**config.mk**
```make
export PLATFORM = ihp-sg13g2
export DESIGN_NAME = uart_rx_frame
export DESIGN_NICKNAME = d
export VERILOG_FILES = /design/src/rtl/uart_pkg.sv /design/src/rtl/uart_baud_tick.sv /design/src/rtl/uart_rx_frame.sv
export SDC_FILE = /design/constraint.sdc
export NUM_CORES = 1
export LEC_CHECK = 0
export ABC_AREA = 0
export BUFFER_PORTS_ARGS = -buffer_cell sg13g2_buf_2
export CAP_MARGIN = 20
export CORE_UTILIZATION = 50
export CTS_CLUSTER_SIZE = 7
export DETAILED_ROUTE_END_ITERATION = 12
export GPL_TIMING_DRIVEN = 0
export PLACE_DENSITY = 0.71
export SYNTH_ARGS = -nofsm -noshare
export SYNTH_HDL_FRONTEND = slang
export SYNTH_SLANG_ARGS = --single-unit
```
**constraint.sdc**
```tcl
create_clock -name CLK_50MHZ -period 1.7 [get_ports CLK_50MHZ]
set_input_delay 0.425 -clock CLK_50MHZ [delete_from_list [all_inputs] [get_ports CLK_50MHZ]]
set_output_delay 0.425 -clock CLK_50MHZ [all_outputs]
set_load 0.01 [all_outputs]
```
**src/rtl/uart_pkg.sv**
```systemverilog
// uart_pkg: shared UART definitions (FSM states, frame width, divider and vote helpers).
// The PARITY state exists only when UART_RX_PARITY_EN is defined.
package uart_pkg;

  localparam int DATA_BITS = 8;

  typedef enum logic [2:0] {
    ST_IDLE  = 3'd0,
    ST_START = 3'd1,
    ST_DATA  = 3'd2,
`ifdef UART_RX_PARITY_EN
    ST_PARITY = 3'd5,
`endif
    ST_STOP  = 3'd3,
    ST_BREAK = 3'd4
  } uart_state_e;

  // Rounded clocks-per-sample-tick divider.
  function automatic int calc_div(input int clk_hz, input int baud, input int oversample);
    return (clk_hz + (baud * oversample) / 2) / (baud * oversample);
  endfunction

  function automatic logic maj3(input logic a, input logic b, input logic c);
    return (a & b) | (a & c) | (b & c);
  endfunction

endpackage

```
**src/rtl/uart_baud_tick.sv**
```systemverilog
// uart_baud_tick: emits a one-cycle tick every DIV clocks; restart_i realigns the phase.
module uart_baud_tick #(
  parameter int DIV = 27
) (
  input  logic clk_i,
  input  logic rst_ni,
  input  logic restart_i,
  output logic tick_o
);

  localparam int CW = (DIV > 1) ? $clog2(DIV) : 1;
  localparam logic [CW-1:0] LAST = CW'(DIV - 1);

  logic [CW-1:0] cnt_q;
  logic          tick_q;

  // Divider counter; tick is registered so it is glitch-free for every consumer.
  always_ff @(posedge clk_i or negedge rst_ni) begin
    if (!rst_ni) begin
      cnt_q  <= {CW{1'b0}};
      tick_q <= 1'b0;
    end else if (restart_i) begin
      cnt_q  <= {CW{1'b0}};
      tick_q <= 1'b0;
    end else if (cnt_q == LAST) begin
      cnt_q  <= {CW{1'b0}};
      tick_q <= 1'b1;
    end else begin
      cnt_q  <= cnt_q + CW'(1);
      tick_q <= 1'b0;
    end
  end

  assign tick_o = tick_q;

endmodule

```
**src/rtl/uart_rx_frame.sv**
```systemverilog
// uart_rx_frame: RS-232 receiver, 8N1 by default, 8E1 with PARITY_ERR output when
// UART_RX_PARITY_EN is defined. Bytes leave through a one-entry valid/ready register.
module uart_rx_frame
  import uart_pkg::*;
#(
  parameter int CLK_HZ     = 50_000_000,
  parameter int BAUD       = 115200,
  parameter int OVERSAMPLE = 16
) (
  input  logic                 CLK_50MHZ,
  input  logic                 RST_N,
  input  logic                 RS232_DCE_RXD,
  output logic [DATA_BITS-1:0] DATA,
  output logic                 VALID,
  input  logic                 READY,
  output logic                 FRAME_ERR,
`ifdef UART_RX_PARITY_EN
  output logic                 PARITY_ERR,
`endif
  output logic                 OVERRUN
);

  localparam int DIV = calc_div(CLK_HZ, BAUD, OVERSAMPLE);
  localparam int SW  = $clog2(OVERSAMPLE);
  localparam int BW  = $clog2(DATA_BITS);
  localparam logic [SW-1:0] S_LO     = SW'(OVERSAMPLE / 2 - 1);
  localparam logic [SW-1:0] S_MID    = SW'(OVERSAMPLE / 2);
  localparam logic [SW-1:0] S_HI     = SW'(OVERSAMPLE / 2 + 1);
  localparam logic [SW-1:0] S_END    = SW'(OVERSAMPLE - 1);
  localparam logic [BW-1:0] LAST_BIT = BW'(DATA_BITS - 1);

  logic [1:0]           sync_q;
  logic                 prev_q;
  logic [1:0]           settle_q;
  logic                 armed_q;
  uart_state_e          state_q;
  logic [SW-1:0]        samp_q;
  logic [BW-1:0]        bit_q;
  logic [1:0]           votes_q;
  logic [DATA_BITS-1:0] shift_q;
  logic [DATA_BITS-1:0] data_q;
  logic                 valid_q;
  logic                 ferr_q;
  logic                 ovr_q;
`ifdef UART_RX_PARITY_EN
  logic                 par_bad_q;
  logic                 perr_q;
`endif

  logic rxd_s, fall_s, start_s, tick_s, vote_s, vote_tick_s, end_tick_s, deliver_s;

  assign rxd_s       = sync_q[1];
  assign fall_s      = armed_q & prev_q & ~rxd_s;
  assign start_s     = (state_q == ST_IDLE) & fall_s;
  assign vote_s      = maj3(votes_q[1], votes_q[0], rxd_s);
  assign vote_tick_s = tick_s & (samp_q == S_HI);
  assign end_tick_s  = tick_s & (samp_q == S_END);
`ifdef UART_RX_PARITY_EN
  assign deliver_s   = vote_tick_s & (state_q == ST_STOP) & vote_s & ~par_bad_q;
`else
  assign deliver_s   = vote_tick_s & (state_q == ST_STOP) & vote_s;
`endif

  uart_baud_tick #(.DIV(DIV)) u_tick (
    .clk_i     (CLK_50MHZ),
    .rst_ni    (RST_N),
    .restart_i (start_s),
    .tick_o    (tick_s)
  );

  // Synchroniser; a line already low after reset must rise before a start edge counts.
  always_ff @(posedge CLK_50MHZ or negedge RST_N) begin
    if (!RST_N) begin
      sync_q   <= 2'b11;
      prev_q   <= 1'b1;
      settle_q <= 2'd0;
      armed_q  <= 1'b0;
    end else begin
      sync_q <= {sync_q[0], RS232_DCE_RXD};
      prev_q <= rxd_s;
      if (settle_q != 2'd2) settle_q <= settle_q + 2'd1;
      if ((settle_q == 2'd2) && rxd_s) armed_q <= 1'b1;
    end
  end

  // Frame FSM with in-bit sample counter and three-sample vote.
  always_ff @(posedge CLK_50MHZ or negedge RST_N) begin
    if (!RST_N) begin
      state_q <= ST_IDLE;
      samp_q  <= {SW{1'b0}};
      bit_q   <= {BW{1'b0}};
      votes_q <= 2'b11;
      shift_q <= {DATA_BITS{1'b0}};
      ferr_q  <= 1'b0;
`ifdef UART_RX_PARITY_EN
      par_bad_q <= 1'b0;
      perr_q    <= 1'b0;
`endif
    end else begin
      ferr_q <= 1'b0;
`ifdef UART_RX_PARITY_EN
      perr_q <= 1'b0;
`endif
      if (tick_s) begin
        samp_q <= (samp_q == S_END) ? {SW{1'b0}} : samp_q + SW'(1);
        if (samp_q == S_LO)  votes_q[1] <= rxd_s;
        if (samp_q == S_MID) votes_q[0] <= rxd_s;
      end
      case (state_q)
        ST_IDLE: begin
          if (start_s) begin
            state_q <= ST_START;
            samp_q  <= {SW{1'b0}};
            bit_q   <= {BW{1'b0}};
          end
        end
        ST_START: begin
          if (vote_tick_s && vote_s) state_q <= ST_IDLE;
          else if (end_tick_s)       state_q <= ST_DATA;
        end
        ST_DATA: begin
          if (vote_tick_s) shift_q <= {vote_s, shift_q[DATA_BITS-1:1]};
          if (end_tick_s) begin
            bit_q <= bit_q + BW'(1);
`ifdef UART_RX_PARITY_EN
            if (bit_q == LAST_BIT) state_q <= ST_PARITY;
`else
            if (bit_q == LAST_BIT) state_q <= ST_STOP;
`endif
          end
        end
`ifdef UART_RX_PARITY_EN
        ST_PARITY: begin
          if (vote_tick_s) par_bad_q <= vote_s ^ (^shift_q);
          if (end_tick_s)  state_q   <= ST_STOP;
        end
`endif
        ST_STOP: begin
          // Leave at mid-bit so a zero-idle start edge is still caught.
          if (vote_tick_s) begin
`ifdef UART_RX_PARITY_EN
            perr_q <= par_bad_q;
`endif
            if (vote_s) begin
              state_q <= ST_IDLE;
            end else begin
              ferr_q  <= 1'b1;
              state_q <= ST_BREAK;
            end
          end
        end
        ST_BREAK: begin
          if (rxd_s) state_q <= ST_IDLE;
        end
        default: state_q <= ST_IDLE;
      endcase
    end
  end

  // One-entry holding register: load when empty or being drained, else flag overrun.
  always_ff @(posedge CLK_50MHZ or negedge RST_N) begin
    if (!RST_N) begin
      data_q  <= {DATA_BITS{1'b0}};
      valid_q <= 1'b0;
      ovr_q   <= 1'b0;
    end else begin
      ovr_q <= 1'b0;
      if (deliver_s) begin
        if (!valid_q || READY) begin
          data_q  <= shift_q;
          valid_q <= 1'b1;
        end else begin
          ovr_q <= 1'b1;
        end
      end else if (READY) begin
        valid_q <= 1'b0;
      end
    end
  end

  assign DATA      = data_q;
  assign VALID     = valid_q;
  assign FRAME_ERR = ferr_q;
  assign OVERRUN   = ovr_q;
`ifdef UART_RX_PARITY_EN
  assign PARITY_ERR = perr_q;
`endif

endmodule

```
* Word level (Yosys, flattened, before mapping)
Index checks and enable logic that the tools add are counted.
** Word-level totals
- Register bits :: 43
- Output and inout bits :: 11
- Logic and storage cells :: 94
** Operators by class
- Muxes and demuxes :: 28
- Bitwise logic cells :: 13
- Equality and inequality tests :: 19
- $add $sub $neg :: 4
- Reductions and logical operators :: 14
** Operators by type and width (count)
- $mux 3 :: 10
- $mux 4 :: 4
- $pmux 3 s5 :: 1
- $eq 4x4->1 const B :: 3
- $ne 2x2->1 const B :: 6
- $and 1x1->1 :: 10
- $mux 1 :: 10
- $mux 5 :: 2
- $reduce_and 2->1 :: 5
- $eq 3x2->1 const B :: 2
- $eq 3x3->1 const B :: 2
- $pmux 3 s2 :: 1
- $reduce_and 6->1 :: 1
- $add 5x1->5 const B :: 1
- $eq 5x5->1 const B :: 1
- $add 4x1->4 const B :: 1
- $eq 4x3->1 const B :: 1
- $reduce_bool 2->1 :: 2
- $add 3x1->3 const B :: 1
- $eq 3x1->1 const B :: 1
- $logic_not 3->1 :: 1
- $ne 3x3->1 const B :: 1
- $reduce_and 3->1 :: 1
- $add 2x1->2 const B :: 1
- 7 further kinds :: 9

* Logic depth before layout (Yosys ltp)
Gate-level depths: netlist of the first run.
- Depth after elaboration :: 6
- Mapped depth :: 6
- Depth with buffers taken out :: 5

* Cells and area by module
From an unflattened synthesis of the first run, not the netlist that was laid out.
** Unflattened totals
- Cells, all modules :: 157
- Area, all modules :: 3409.2 µm²
** By module, submodules not included
- uart_rx_frame :: cells each 126, instances 1, area an instance 2841.3 µm², sequential area each 1812.6 µm²
- uart_baud_tick :: cells each 31, instances 1, area an instance 567.9 µm², sequential area each 293.9 µm²

* Least setup slack after synthesis of the first run
No wires, ideal clock.
- Kind :: reg2reg
- Start :: reg u_tick.tick_q (netlist: u_tick.tick_o)
- End :: reg data_q[0] (netlist: DATA[0])
- Data required time :: 1.582 ns
- Path slack :: 0.571 ns
- Path buffers :: 1
- Cell stages (with the launch flop) :: 7
- Data arrival time :: 1.011 ns
- Cells stage by stage :: dfrbpq_1 -> and2_2 -> nand4_1 -> or3_1 -> nand2b_2 -> buf_8 -> mux2_1
** Between the ends
- Word-level cells in the longest chain between the ends :: 4
** Ends and longest elaborated chain
- start: declaration :: RTL line uart_baud_tick.sv:15 : logic tick_q;
- start signal: assignment :: RTL line uart_baud_tick.sv:21 : tick_q <= 1'b0;
- start signal: assignment :: RTL line uart_baud_tick.sv:24 : tick_q <= 1'b0;
- start signal: assignment :: RTL line uart_baud_tick.sv:27 : tick_q <= 1'b1;
- $and 1x1->1 :: RTL line uart_rx_frame.sv:56 : assign vote_tick_s = tick_s & (samp_q == S_HI);
- $and 1x1->1 (2 in a row) :: RTL line uart_rx_frame.sv:61 : assign deliver_s = vote_tick_s & (state_q == ST_STOP) & vote_s;
- $reduce_and 2->1 (no line)
- end signal: assignment :: RTL line uart_rx_frame.sv:163 : data_q <= {DATA_BITS{1'b0}};
- end signal: assignment :: RTL line uart_rx_frame.sv:170 : data_q <= shift_q;
- end: declaration :: RTL line uart_rx_frame.sv:41 : logic [DATA_BITS-1:0] data_q;
No other way between the ends.
A chain may end at the register's enable or synchronous reset.

* Worst setup path after layout of the first run
- Start :: reg state_q[0]
- End :: reg data_q[1] (netlist: DATA[1])
** Between the ends
- Word-level cells in the longest chain between the ends :: 4
** Ends and longest elaborated chain
- start: declaration :: RTL line uart_rx_frame.sv:36 : uart_state_e state_q;
- start signal: assignment :: RTL line uart_rx_frame.sv:89 : state_q <= ST_IDLE;
- start signal: assignment :: RTL line uart_rx_frame.sv:112 : state_q <= ST_START;
- start signal: assignment :: RTL line uart_rx_frame.sv:118 : if (vote_tick_s && vote_s) state_q <= ST_IDLE;
- $eq 3x2->1 :: RTL line uart_rx_frame.sv:61
- $and 1x1->1 (2 in a row) :: RTL line uart_rx_frame.sv:61
- $reduce_and 2->1 (no line)
No other way between the ends.

==> flow_summary.yaml, run 1 <==
critical_path:
  crit_path_start_kind: "flop"
  arrival_time_at_the_worst_endpoint_ns: 1.50
  timing.critical_path.fanout_max: 8
  crit_required_ns: 1.81
  setup.reg_to_reg.worst_slack_ns: 0.30
  setup_crit_path_kind: "reg -> reg"
  cp-end-kind: "flop"
yosys:
  post_synth_main_area_contributors: "sg13g2_dfrbpq_1 (62%), sg13g2_mux2_1 (9.6%), sg13g2_nor2_1 (3.6%), sg13g2_o21ai_1 (2.7%), sg13g2_a21oi_1 (2.1%)"
  synth-seq-area-share: 0.622
  syn_nets: 166
  synthMostInstantiatedCell: "sg13g2_dfrbpq_1"
  post_synth.cell_area_avg_um2: 20.9
  synth.cells.most_frequent: "sg13g2_dfrbpq_1 (43), sg13g2_mux2_1 (18), sg13g2_nor2_1 (17)"
  synthesis.area_um2: 3390
  synth_largest_area_cell: "sg13g2_dfrbpq_1"
  distinct_cell_type_count_after_synthesis: 28
  yosysWarningCount: 1
  yosys_register_bits: 43
  synthCells: 162
  synth_top_area_frac: 0.622
  main_flop_type_after_synthesis: "sg13g2_dfrbpq_1"
power_and_ir_drop:
  power.leakage_nw: 188
  part_of_the_power_in_registers: 0.698
  internal_power_mw: 1.78
  power_frac_comb: 0.109
  netSwitchingPower_uw: 399
  report.power.total_mw: 2.18
  vdd.ir_drop.worst_v: 0.00438
  power.density_cell_area_nw_per_um2: 579
  swShare: 0.183
  power.clock.fraction: 0.193
grt:
  grt_use_total: 0.0521
  first_global_vias: 1285
  grt_use_metal2: 0.138
  groute.layer.metal3.usage: 0.0769
  busiest_layer_in_global_routing: "Metal2"
  globalRoutemetal4Util: 0.00207
  grt_antenna_before_repair: 0
  grt_max_degree: 9
  grt_first_pass_wirelength_um: 7930
  globalRouteOverflowTotal: 0
timing:
  whs_ns: 0.200
  grt_setup_unrepaired: "false"
  final_hold_violating_endpoints: 0
  maxSlewHeadroom: 0.894
  drv_fanout: 0
  final-max-slew-violation-count: 0
  post-route-period-util: 0.821
  worst_pin_slew_ns: 0.266
  max_clock_freq_ghz: 0.716
  period_minus_slack_ns: 1.40
  finClkSkew_ns: 0.00399
  final.setup.tns_ns: 0
  setup_viol: 0
clock_tree:
  ctsRootBufferMaster: "sg13g2_buf_4"
  cts_buffers: 9
  insertion_delay_to_the_later_sink_of_the_worst_skew_pair_ns: 0.23
  clock_tree.buffer_depth: 2
  cts_tree: "done"
  clk_pin_slew_worst_paths_ns: 0.04
  clock_sink_count: 43
  post_cts_setup_repair_buffer_count: 0
  cts.htree.levels: 3
detailed_routing:
  routedWlPerCell_um: 23.7
  number_of_detailed_route_iterations_in_the_first_pass: 4
  route.vias.total: 1254
  drtAntennaViolNets: 0
  detail_route.wirelength_um: 4790
  drc: 0
  dr.first_iter.drc_count: 64
  drt-vias-per-instance: 6.21
final_layout:
  final_layout_size_suffix_gt1_frac: 0.153
  synthToLayoutAreaGrowth_pct: 11.3
  design.final.nets: 203
  fin_area_um2: 3770
  n_antenna_cell: 0
  finalCoreUtilization: 0.582
run:
  maxCapViolations: 0
floorplan:
  die-width_um: 117
  fp-row-count: 21
  initial_utilization: 0.523
  boundaryPins: 15
  well_tap_count: 0
  core_um2: 6480
  die_area_um2: 13800
  chipHeight_um: 117
placed_design:
  finalWeightedCongestion: 0.469
  port_buffers: 14
  hpwlAfterDp_um: 3610
  placement.cell_area_um2: 3600
status:
  status: "complete, no violations"
hold_path:
  worstHoldPathType: "reg -> reg"
-- cell usage in the layout (no fill, tap or decap), drive strengths merged --
cell / instances
a21o: 1
nor3: 2
nor4: 4
nand2: 9
o21ai: 10
inv: 16
or2: 1
nand4: 5
mux2: 18
nand3: 3
a22oi: 1
and3: 1
nand2b: 7
a21oi: 8
nor2b: 2
or3: 2
buf: 40
xor2: 3
a221oi: 1
nor2: 18
xnor2: 4
and2: 3
dfrbpq: 43
-- through the flow --
stage                     worst slack [ns]  instances
after floorplan                      0.571        162
after global placement               0.386        176
after detailed placement             0.150        188
after CTS                            0.130        202
after global routing                 0.149        202
final                                0.304        202
-- cell type report --
cell class / instances / area [um2]
Fill cell: 337 / 2710
Clock inverter: 5 / 27.2
Timing Repair Buffer: 26 / 214
Clock buffer: 9 / 131
Buffer: 5 / 68.9
Multi-Input combinational cell: 103 / 1160
Inverter: 11 / 59.9
Sequential cell: 43 / 2110
-- power groups by stage --
stage | combinational (mW) | clock [mW] | sequential (mW)
2_1_floorplan | 0.168 | 0 | 1.53
3_3_place_gp | 0.201 | 0 | 1.54
3_5_place_dp | 0.235 | 0 | 1.54
4_1_cts | 0.237 | 0.432 | 1.52
5_1_grt | 0.270 | 0.472 | 1.53
6_report | 0.238 | 0.422 | 1.52
-- worst max-delay path, stage by stage (launching register included) --
cell	delay (ns)
sg13g2_dfrbpq_1	0.19
sg13g2_buf_8	0.07
sg13g2_buf_1	0.15
sg13g2_nand4_1	0.27
sg13g2_or3_1	0.23
sg13g2_nand2b_2	0.12
sg13g2_buf_8	0.09
sg13g2_mux2_1	0.13
-- logic make-up (layout without fill, tap and decap cells) --
logic type | Yosys count | after routing | synth area share
flops | 43 | 43 | 0.622
mux | 18 | 18 | 0.0964
compound gates | 21 | 21 | 0.0594
xor+xnor | 7 | 7 | 0.0300
simple gates | 57 | 57 | 0.154
buf+inv | 16 | 56 | 0.0380
-- state kept, by name (all words and copies together), names as in the netlist, 2 cells and up --
register and cells:
shift_q 8, DATA 8, samp_q 4, state_q 3
settle_q 2, bit_q 3, sync_q 2, votes_q 2
u_tick.cnt_q 5
-- path summary, 6_finish.rpt --
check / start / cells past startpoint / end
worst max-delay path: state_q[0]$_DFFE_PN0P_ / 7 / DATA[1]$_DFFE_PN0P_
worst max register to register: state_q[0]$_DFFE_PN0P_ / 7 / DATA[1]$_DFFE_PN0P_
min in group asynchronous: RST_N / 2 / state_q[1]$_DFFE_PN0P_
max in group asynchronous: RST_N / 4 / shift_q[6]$_DFFE_PN0P_
worst min register to register: sync_q[0]$_DFF_PN1_ / 0 / sync_q[1]$_DFF_PN1_
worst min-delay path: sync_q[0]$_DFF_PN1_ / 0 / sync_q[1]$_DFF_PN1_
-- repair_timing --
action | in CTS | in global routing
setup endpoints to repair | 0 | 8
resized for setup | 0 | 1
hold buffers | 0 | 0
-- layer usage --
metal | wire, um | part of all wire
Metal2 | 2720 | 0.57
Metal3 | 2000 | 0.42
Metal4 | 66 | 0.014
Metal5 | 6 | 0.0013
Power figures use the tool's default switching activity.
==> run 2, diff against run 1 <==
- ABC_AREA: 0 -> 1
- PLACE_DENSITY: 0.71 -> 0.74
- clock period: 1.7 -> 1.25 ns (I/O delays scaled with it)
==> run 2 against run 1 <==
Against the previous run: synthesized cell count rose by 17%; core utilization fell by 0.59 points; critical path depth rose by 1; flip-flop and latch count did not move; global-route usage decreased by 0.32 points; final area down 1.0%; wire length fell by 10%; via count is 0.88% higher; largest cell class unchanged; largest power group unchanged.
==> flow_summary.yaml, run 2 <==
detailed_routing:
  routedWlPerCell_um: 18.7
  number_of_detailed_route_iterations_in_the_first_pass: 4
  drt-vias-per-instance: 5.50
  drtAntennaViolNets: 0
  route.vias.total: 1265
  detail_route.wirelength_um: 4310
  drc: 0
  dr.first_iter.drc_count: 61
floorplan:
  fp-row-count: 21
  core_um2: 6480
  well_tap_count: 0
  die_area_um2: 13700
  initial_utilization: 0.518
  chipHeight_um: 117
  die-width_um: 117
  boundaryPins: 15
run:
  maxCapViolations: 0
critical_path:
  setup_crit_path_kind: "reg -> reg"
  setup.reg_to_reg.worst_slack_ns: 0.09
  cp-end-kind: "flop"
  timing.critical_path.fanout_max: 8
  worst-r2r-cell-count: 8
  arrival_time_at_the_worst_endpoint_ns: 1.27
  origin_of_the_critical_flop_to_flop_path: "samp_q[2]$_DFF_PN0_"
  crit_path_start_kind: "flop"
  crit_required_ns: 1.36
  worstReg2RegEnd: "DATA[1]$_DFFE_PN0P_"
timing:
  maxSlewHeadroom: 0.909
  period_minus_slack_ns: 1.16
  drv_fanout: 0
  worst_pin_slew_ns: 0.229
  final-max-slew-violation-count: 0
  post-route-period-util: 0.930
  finClkSkew_ns: 0.00573
  max_clock_freq_ghz: 0.860
  final_hold_violating_endpoints: 0
  setup_viol: 0
  whs_ns: 0.186
  grt_setup_unrepaired: "false"
yosys:
  synth_top_area_frac: 0.628
  syn_nets: 194
  post_synth.cell_area_avg_um2: 17.6
  synth-seq-area-share: 0.628
  post_synth_main_area_contributors: "sg13g2_dfrbpq_1 (63%), sg13g2_nand2_1 (7.6%), sg13g2_nor2_1 (5.2%), sg13g2_inv_1 (4.1%), sg13g2_a21oi_1 (3.2%)"
  synthesis.area_um2: 3350
  synthCells: 190
  main_flop_type_after_synthesis: "sg13g2_dfrbpq_1"
  distinct_cell_type_count_after_synthesis: 20
  yosys_register_bits: 43
  synthMostInstantiatedCell: "sg13g2_dfrbpq_1"
  synth.cells.most_frequent: "sg13g2_dfrbpq_1 (43), sg13g2_nand2_1 (35), sg13g2_inv_1 (25)"
  yosysWarningCount: 1
  synth_largest_area_cell: "sg13g2_dfrbpq_1"
hold_path:
  worst_hold_startpoint: "RS232_DCE_RXD"
  worstHoldPathType: "in -> reg"
  min_delay_path_depth: 2
  min_to: "sync_q[0]$_DFF_PN1_"
final_layout:
  n_antenna_cell: 0
  fin_area_um2: 3730
  multi_input_gate_area_um2: 1060
  nFillCells: 345
  mostFrequentLayoutCells: "sg13g2_dfrbpq_1 (43), sg13g2_nand2_1 (35), sg13g2_inv_1 (30)"
  layout.cells.non_filler: 230
  final_layout_size_suffix_gt1_frac: 0.165
  seq_area_um2: 2110
  mostFrequentLayoutCell: "sg13g2_dfrbpq_1"
  design.final.nets: 231
  synthToLayoutAreaGrowth_pct: 11.3
  finalCoreUtilization: 0.576
clock_tree:
  clock_tree.buffer_depth: 2
  clock_sink_count: 43
  cts_tree: "done"
  cts.htree.levels: 3
  clk_pin_slew_worst_paths_ns: 0.04
  ctsRootBufferMaster: "sg13g2_buf_4"
  insertion_delay_to_the_later_sink_of_the_worst_skew_pair_ns: 0.23
  cts_buffers: 9
power_and_ir_drop:
  netSwitchingPower_uw: 472
  report.power.total_mw: 2.79
  power.clock.fraction: 0.206
  swShare: 0.169
  power.density_cell_area_nw_per_um2: 746
  power.leakage_nw: 190
  power_frac_comb: 0.071
  vdd.ir_drop.worst_v: 0.00748
  internal_power_mw: 2.31
  part_of_the_power_in_registers: 0.723
placed_design:
  hpwlAfterDp_um: 3170
  placedCellCount: 213
  placement.cell_area_um2: 3550
  finalWeightedCongestion: 0.454
  port_buffers: 14
grt:
  grt_first_pass_wirelength_um: 7260
  grt_max_degree: 9
  grt_use_total: 0.0489
  first_global_vias: 1311
  globalRouteOverflowTotal: 0
  grt_antenna_before_repair: 0
status:
  status: "complete, no violations"
==> run 2: cell count changes after synthesis, sizes merged, moves of 5 or more <==
cell,previous run,this run
nand2,9,37
inv,11,28
mux2,18,6
nor3,2,13
nor2,18,27
nand4,5,0
==> run 2: final cells by class <==
cell class / count / share of cell area
Clock buffer: 9 / 0.0350
Clock inverter: 5 / 0.00729
Sequential cell: 43 / 0.564
Buffer: 2 / 0.00875
Inverter: 28 / 0.0423
Timing Repair Buffer: 26 / 0.0593
Multi-Input combinational cell: 117 / 0.283
==> run 2: per-stage QoR <==
step,setup WS (ns),setup TNS [ns]
floorplan,0.270,0
global placement,0.158,0
detailed placement,-0.0839,-0.277
CTS,0.0204,0
global route,0.00534,0
finish,0.0870,0
==> run 2: per-layer routing <==
metal	vias up	wire (um)	track usage
Metal1	712	-	-
Metal4	0	68	0
Metal3	23	1900	0.0769
Metal5	-	0	0
Metal2	530	2350	0.125
==> run 2: worst max-delay path by stage <==
stage	startpoint	end	slack, ns	cells after the start
after floorplan	samp_q[3]$_DFF_PN0_	DATA[1]$_DFFE_PN0P_	0.27	6
after global routing	state_q[1]$_DFFE_PN0P_	shift_q[5]$_DFFE_PN0P_	0.005	6
after detailed placement	samp_q[3]$_DFF_PN0_	DATA[5]$_DFFE_PN0P_	-0.08	7
after global placement	samp_q[3]$_DFF_PN0_	DATA[3]$_DFFE_PN0P_	0.16	6
final	samp_q[2]$_DFF_PN0_	DATA[1]$_DFFE_PN0P_	0.09	8
after CTS	samp_q[3]$_DFF_PN0_	DATA[1]$_DFFE_PN0P_	0.02	7
==> run 2: critical path, stage by stage, from the launching register on <==
cell and delay (ns):
sg13g2_dfrbpq_1 0.20, sg13g2_inv_2 0.03, sg13g2_nand2_2 0.06, sg13g2_nor3_2 0.14, sg13g2_nand3_1 0.14, sg13g2_nor2b_2 0.10, sg13g2_buf_8 0.10, sg13g2_buf_4 0.11
sg13g2_mux2_1 0.16
==> run 2: kinds of logic after synthesis <==
group | synth area share
simple gates | 0.223
buf+inv | 0.0568
mux | 0.0325
flops | 0.628
xor+xnor | 0.00433
compound gates | 0.0552
==> run 2: what timing repair did <==
action | CTS | global route
setup buffers | 1 | 2
hold buffers | 0 | 0
pin swaps | 1 | 2
resized for setup | 1 | 1
setup endpoints to repair | 6 | 7
==> run 2: power groups by stage <==
stage          logic (mW)  clock network, mW  registers (mW)
2_1_floorplan       0.144                  0            2.02
5_1_grt             0.237              0.644            2.02
6_report            0.198              0.575            2.01
3_3_place_gp        0.187                  0            2.03
4_1_cts             0.201              0.591            2.01
3_5_place_dp        0.200                  0            2.03
==> run 3, diff against run 2 <==
- SYNTH_HIERARCHICAL: default -> 1
==> run 3 against run 2 <==
Against the previous run: cell count rose by 2.6%; clock power barely moved; total power rose by 1.9%; wire length rose by 8.8%; synthesized area rose by 1.1%; hold slack improved by 0.0013 ns.
==> flow_summary.yaml, run 3 <==
grt:
  grt_first_pass_wirelength_um: 8030
  first_global_vias: 1352
  globalRouteOverflowTotal: 0
  grt_max_degree: 9
  grt_use_total: 0.0529
  grt_antenna_before_repair: 0
floorplan:
  chipHeight_um: 117
  die-width_um: 117
  core_um2: 6480
  die_area_um2: 13800
  fp-row-count: 21
  well_tap_count: 0
  boundaryPins: 15
  initial_utilization: 0.523
power_and_ir_drop:
  power.leakage_nw: 185
  power.density_cell_area_nw_per_um2: 751
  vdd.ir_drop.worst_v: 0.00559
  report.power.total_mw: 2.84
detailed_routing:
  route.vias.total: 1312
  detail_route.wirelength_um: 4690
  drc: 0
  routedWlPerCell_um: 19.9
  drt-vias-per-instance: 5.56
  drtAntennaViolNets: 0
  number_of_detailed_route_iterations_in_the_first_pass: 4
  dr.first_iter.drc_count: 87
timing:
  final.setup.tns_ns: 0
  max_clock_freq_ghz: 0.881
  period_minus_slack_ns: 1.13
  finClkSkew_ns: 0.00426
  final_hold_violating_endpoints: 0
  setup_viol: 0
  worst_pin_slew_ns: 0.241
  drv_fanout: 0
  grt_setup_unrepaired: "false"
  final-max-slew-violation-count: 0
  maxSlewHeadroom: 0.904
  post-route-period-util: 0.908
  timing.final.ws_setup_ns: 0.115
yosys:
  syn_nets: 198
  main_flop_type_after_synthesis: "sg13g2_dfrbpq_1"
  synth.cells.most_frequent: "sg13g2_dfrbpq_1 (43), sg13g2_nand2_1 (41), sg13g2_inv_1 (26)"
  synthCells: 194
  synthesis.area_um2: 3390
  yosysWarningCount: 4
  synthMostInstantiatedCell: "sg13g2_dfrbpq_1"
  synth_largest_area_cell: "sg13g2_dfrbpq_1"
  synth_top_area_frac: 0.622
  synth-seq-area-share: 0.622
  post_synth_main_area_contributors: "sg13g2_dfrbpq_1 (62%), sg13g2_nand2_1 (8.8%), sg13g2_o21ai_1 (4.8%), sg13g2_inv_1 (4.2%), sg13g2_nor2_1 (3.0%)"
  post_synth.cell_area_avg_um2: 17.5
  distinct_cell_type_count_after_synthesis: 21
  yosys_register_bits: 43
critical_path:
  timing.critical_path.fanout_max: 8
  timing.critical_path.max_delay_family: "simple AND/OR/NAND/NOR gates"
  crit_required_ns: 1.35
  critical_path.max_stage_delay_ns: 0.20
  cp-startpoint: "samp_q[1]$_DFF_PN0_"
  arrival_time_at_the_worst_endpoint_ns: 1.23
  cp_num_cells: 9
  end_point_of_the_critical_path: "DATA[4]$_DFFE_PN0P_"
  setup.reg_to_reg.worst_slack_ns: 0.12
  setup_crit_path_kind: "reg -> reg"
  origin_of_the_critical_flop_to_flop_path: "samp_q[1]$_DFF_PN0_"
  cp-end-kind: "flop"
  worst-r2r-cell-count: 9
  cp_cell_sequence: "nor2_2, nand2_2, nor2_2, nand2_2, nor2_2, nand2_2, buf_8, buf_2, o21ai_1"
  cp_slowest_cell: "sg13g2_dfrbpq_1"
  worstReg2RegEnd: "DATA[4]$_DFFE_PN0P_"
  crit_path_start_kind: "flop"
  critical_path_buf_inv_count: 2
placed_design:
  placement.setup.worst_slack_ns: 0.0112
  finalWeightedCongestion: 0.452
  hpwlAfterDp_um: 3440
  placement.cell_area_um2: 3590
  port_buffers: 14
clock_tree:
  ctsRootBufferMaster: "sg13g2_buf_4"
  holdBufCountCts: 0
  clock_tree.buffer_depth: 2
  insertion_delay_to_the_later_sink_of_the_worst_skew_pair_ns: 0.23
  cts_buffers: 9
  cts_tree: "done"
  clk_pin_slew_worst_paths_ns: 0.04
  cts.htree.levels: 3
  clock_sink_count: 43
run:
  maxCapViolations: 0
final_layout:
  mostFrequentLayoutCells: "sg13g2_dfrbpq_1 (43), sg13g2_nand2_1 (40), sg13g2_inv_1 (31)"
  n_antenna_cell: 0
  synthToLayoutAreaGrowth_pct: 11.6
  multi_input_gate_area_um2: 1090
  finalCoreUtilization: 0.584
  final_layout_size_suffix_gt1_frac: 0.195
  seq_area_um2: 2110
  nFillCells: 354
  fin_area_um2: 3780
  mostFrequentLayoutCell: "sg13g2_dfrbpq_1"
  design.final.nets: 237
hold_path:
  worstHoldPathType: "in -> reg"
status:
  status: "complete, no violations"
[run 3: changes by cell type after synthesis, moves of 6 or more]
cell,change
sg13g2_a21oi_1,-7
sg13g2_nor2_1,-10
sg13g2_o21ai_1,+11
sg13g2_nand2_1,+6
sg13g2_mux2_1,-6
[run 3: logic make-up (layout without fill, tap and decap cells)]
logic type	after synthesis	in the layout	share of synthesized area
buffers and inverters	29	71	0.0589
AOI/OAI and AO/OA	24	24	0.0658
xor gates and xnor gates	3	3	0.0128
DFF	43	43	0.622
and+or+nand+nor	95	95	0.241
[run 3: through the flow]
| step | instances | hold WS, ns |
|---|---|---|
| final | 236 | 0.187 |
| after global routing | 236 | 0.157 |
| after CTS | 233 | 0.176 |
| after detailed placement | 218 | 0.186 |
| after global placement | 208 | 0.186 |
| after floorplan | 194 | 0.184 |
[run 3: area by class of cell]
type / instances / share of cell area
sequential: 43 / 0.557
multi-input combinational: 122 / 0.287
timing repair buffer: 28 / 0.0614
inverter: 27 / 0.0403
clock buffer: 9 / 0.0345
buffer: 2 / 0.0125
clock inverter: 5 / 0.00719
[run 3: per-layer routing]
metal | up-vias | GRT usage | routed length [um]
Metal1 | 730 | - | -
Metal2 | 563 | 0.136 | 2610
Metal4 | 0 | 0 | 57
Metal5 | - | 0 | 0
Metal3 | 19 | 0.0826 | 2030
[run 3: power breakdown]
part / switching (mW) / internal [mW]
clock: 0.298 / 0.276
combinational: 0.114 / 0.106
sequential: 0.0660 / 1.98
[run 3: worst min-delay path by stage]
stage | from | to | slack (ns) | depth (start not counted)
4_1_cts | RS232_DCE_RXD | sync_q[0]$_DFF_PN1_ | 0.18 | 2
3_3_place_gp | sync_q[0]$_DFF_PN1_ | sync_q[1]$_DFF_PN1_ | 0.19 | 0
6_report | RS232_DCE_RXD | sync_q[0]$_DFF_PN1_ | 0.19 | 2
3_5_place_dp | sync_q[0]$_DFF_PN1_ | sync_q[1]$_DFF_PN1_ | 0.19 | 0
2_1_floorplan | sync_q[0]$_DFF_PN1_ | sync_q[1]$_DFF_PN1_ | 0.18 | 0
5_1_grt | RS232_DCE_RXD | sync_q[0]$_DFF_PN1_ | 0.16 | 2
[run 3: what timing repair did]
action | CTS | global route
resized for setup | 1 | 2
endpoints found under the setup margin | 2 | 7
setup buffers | 1 | 3
pin swaps | 1 | 0
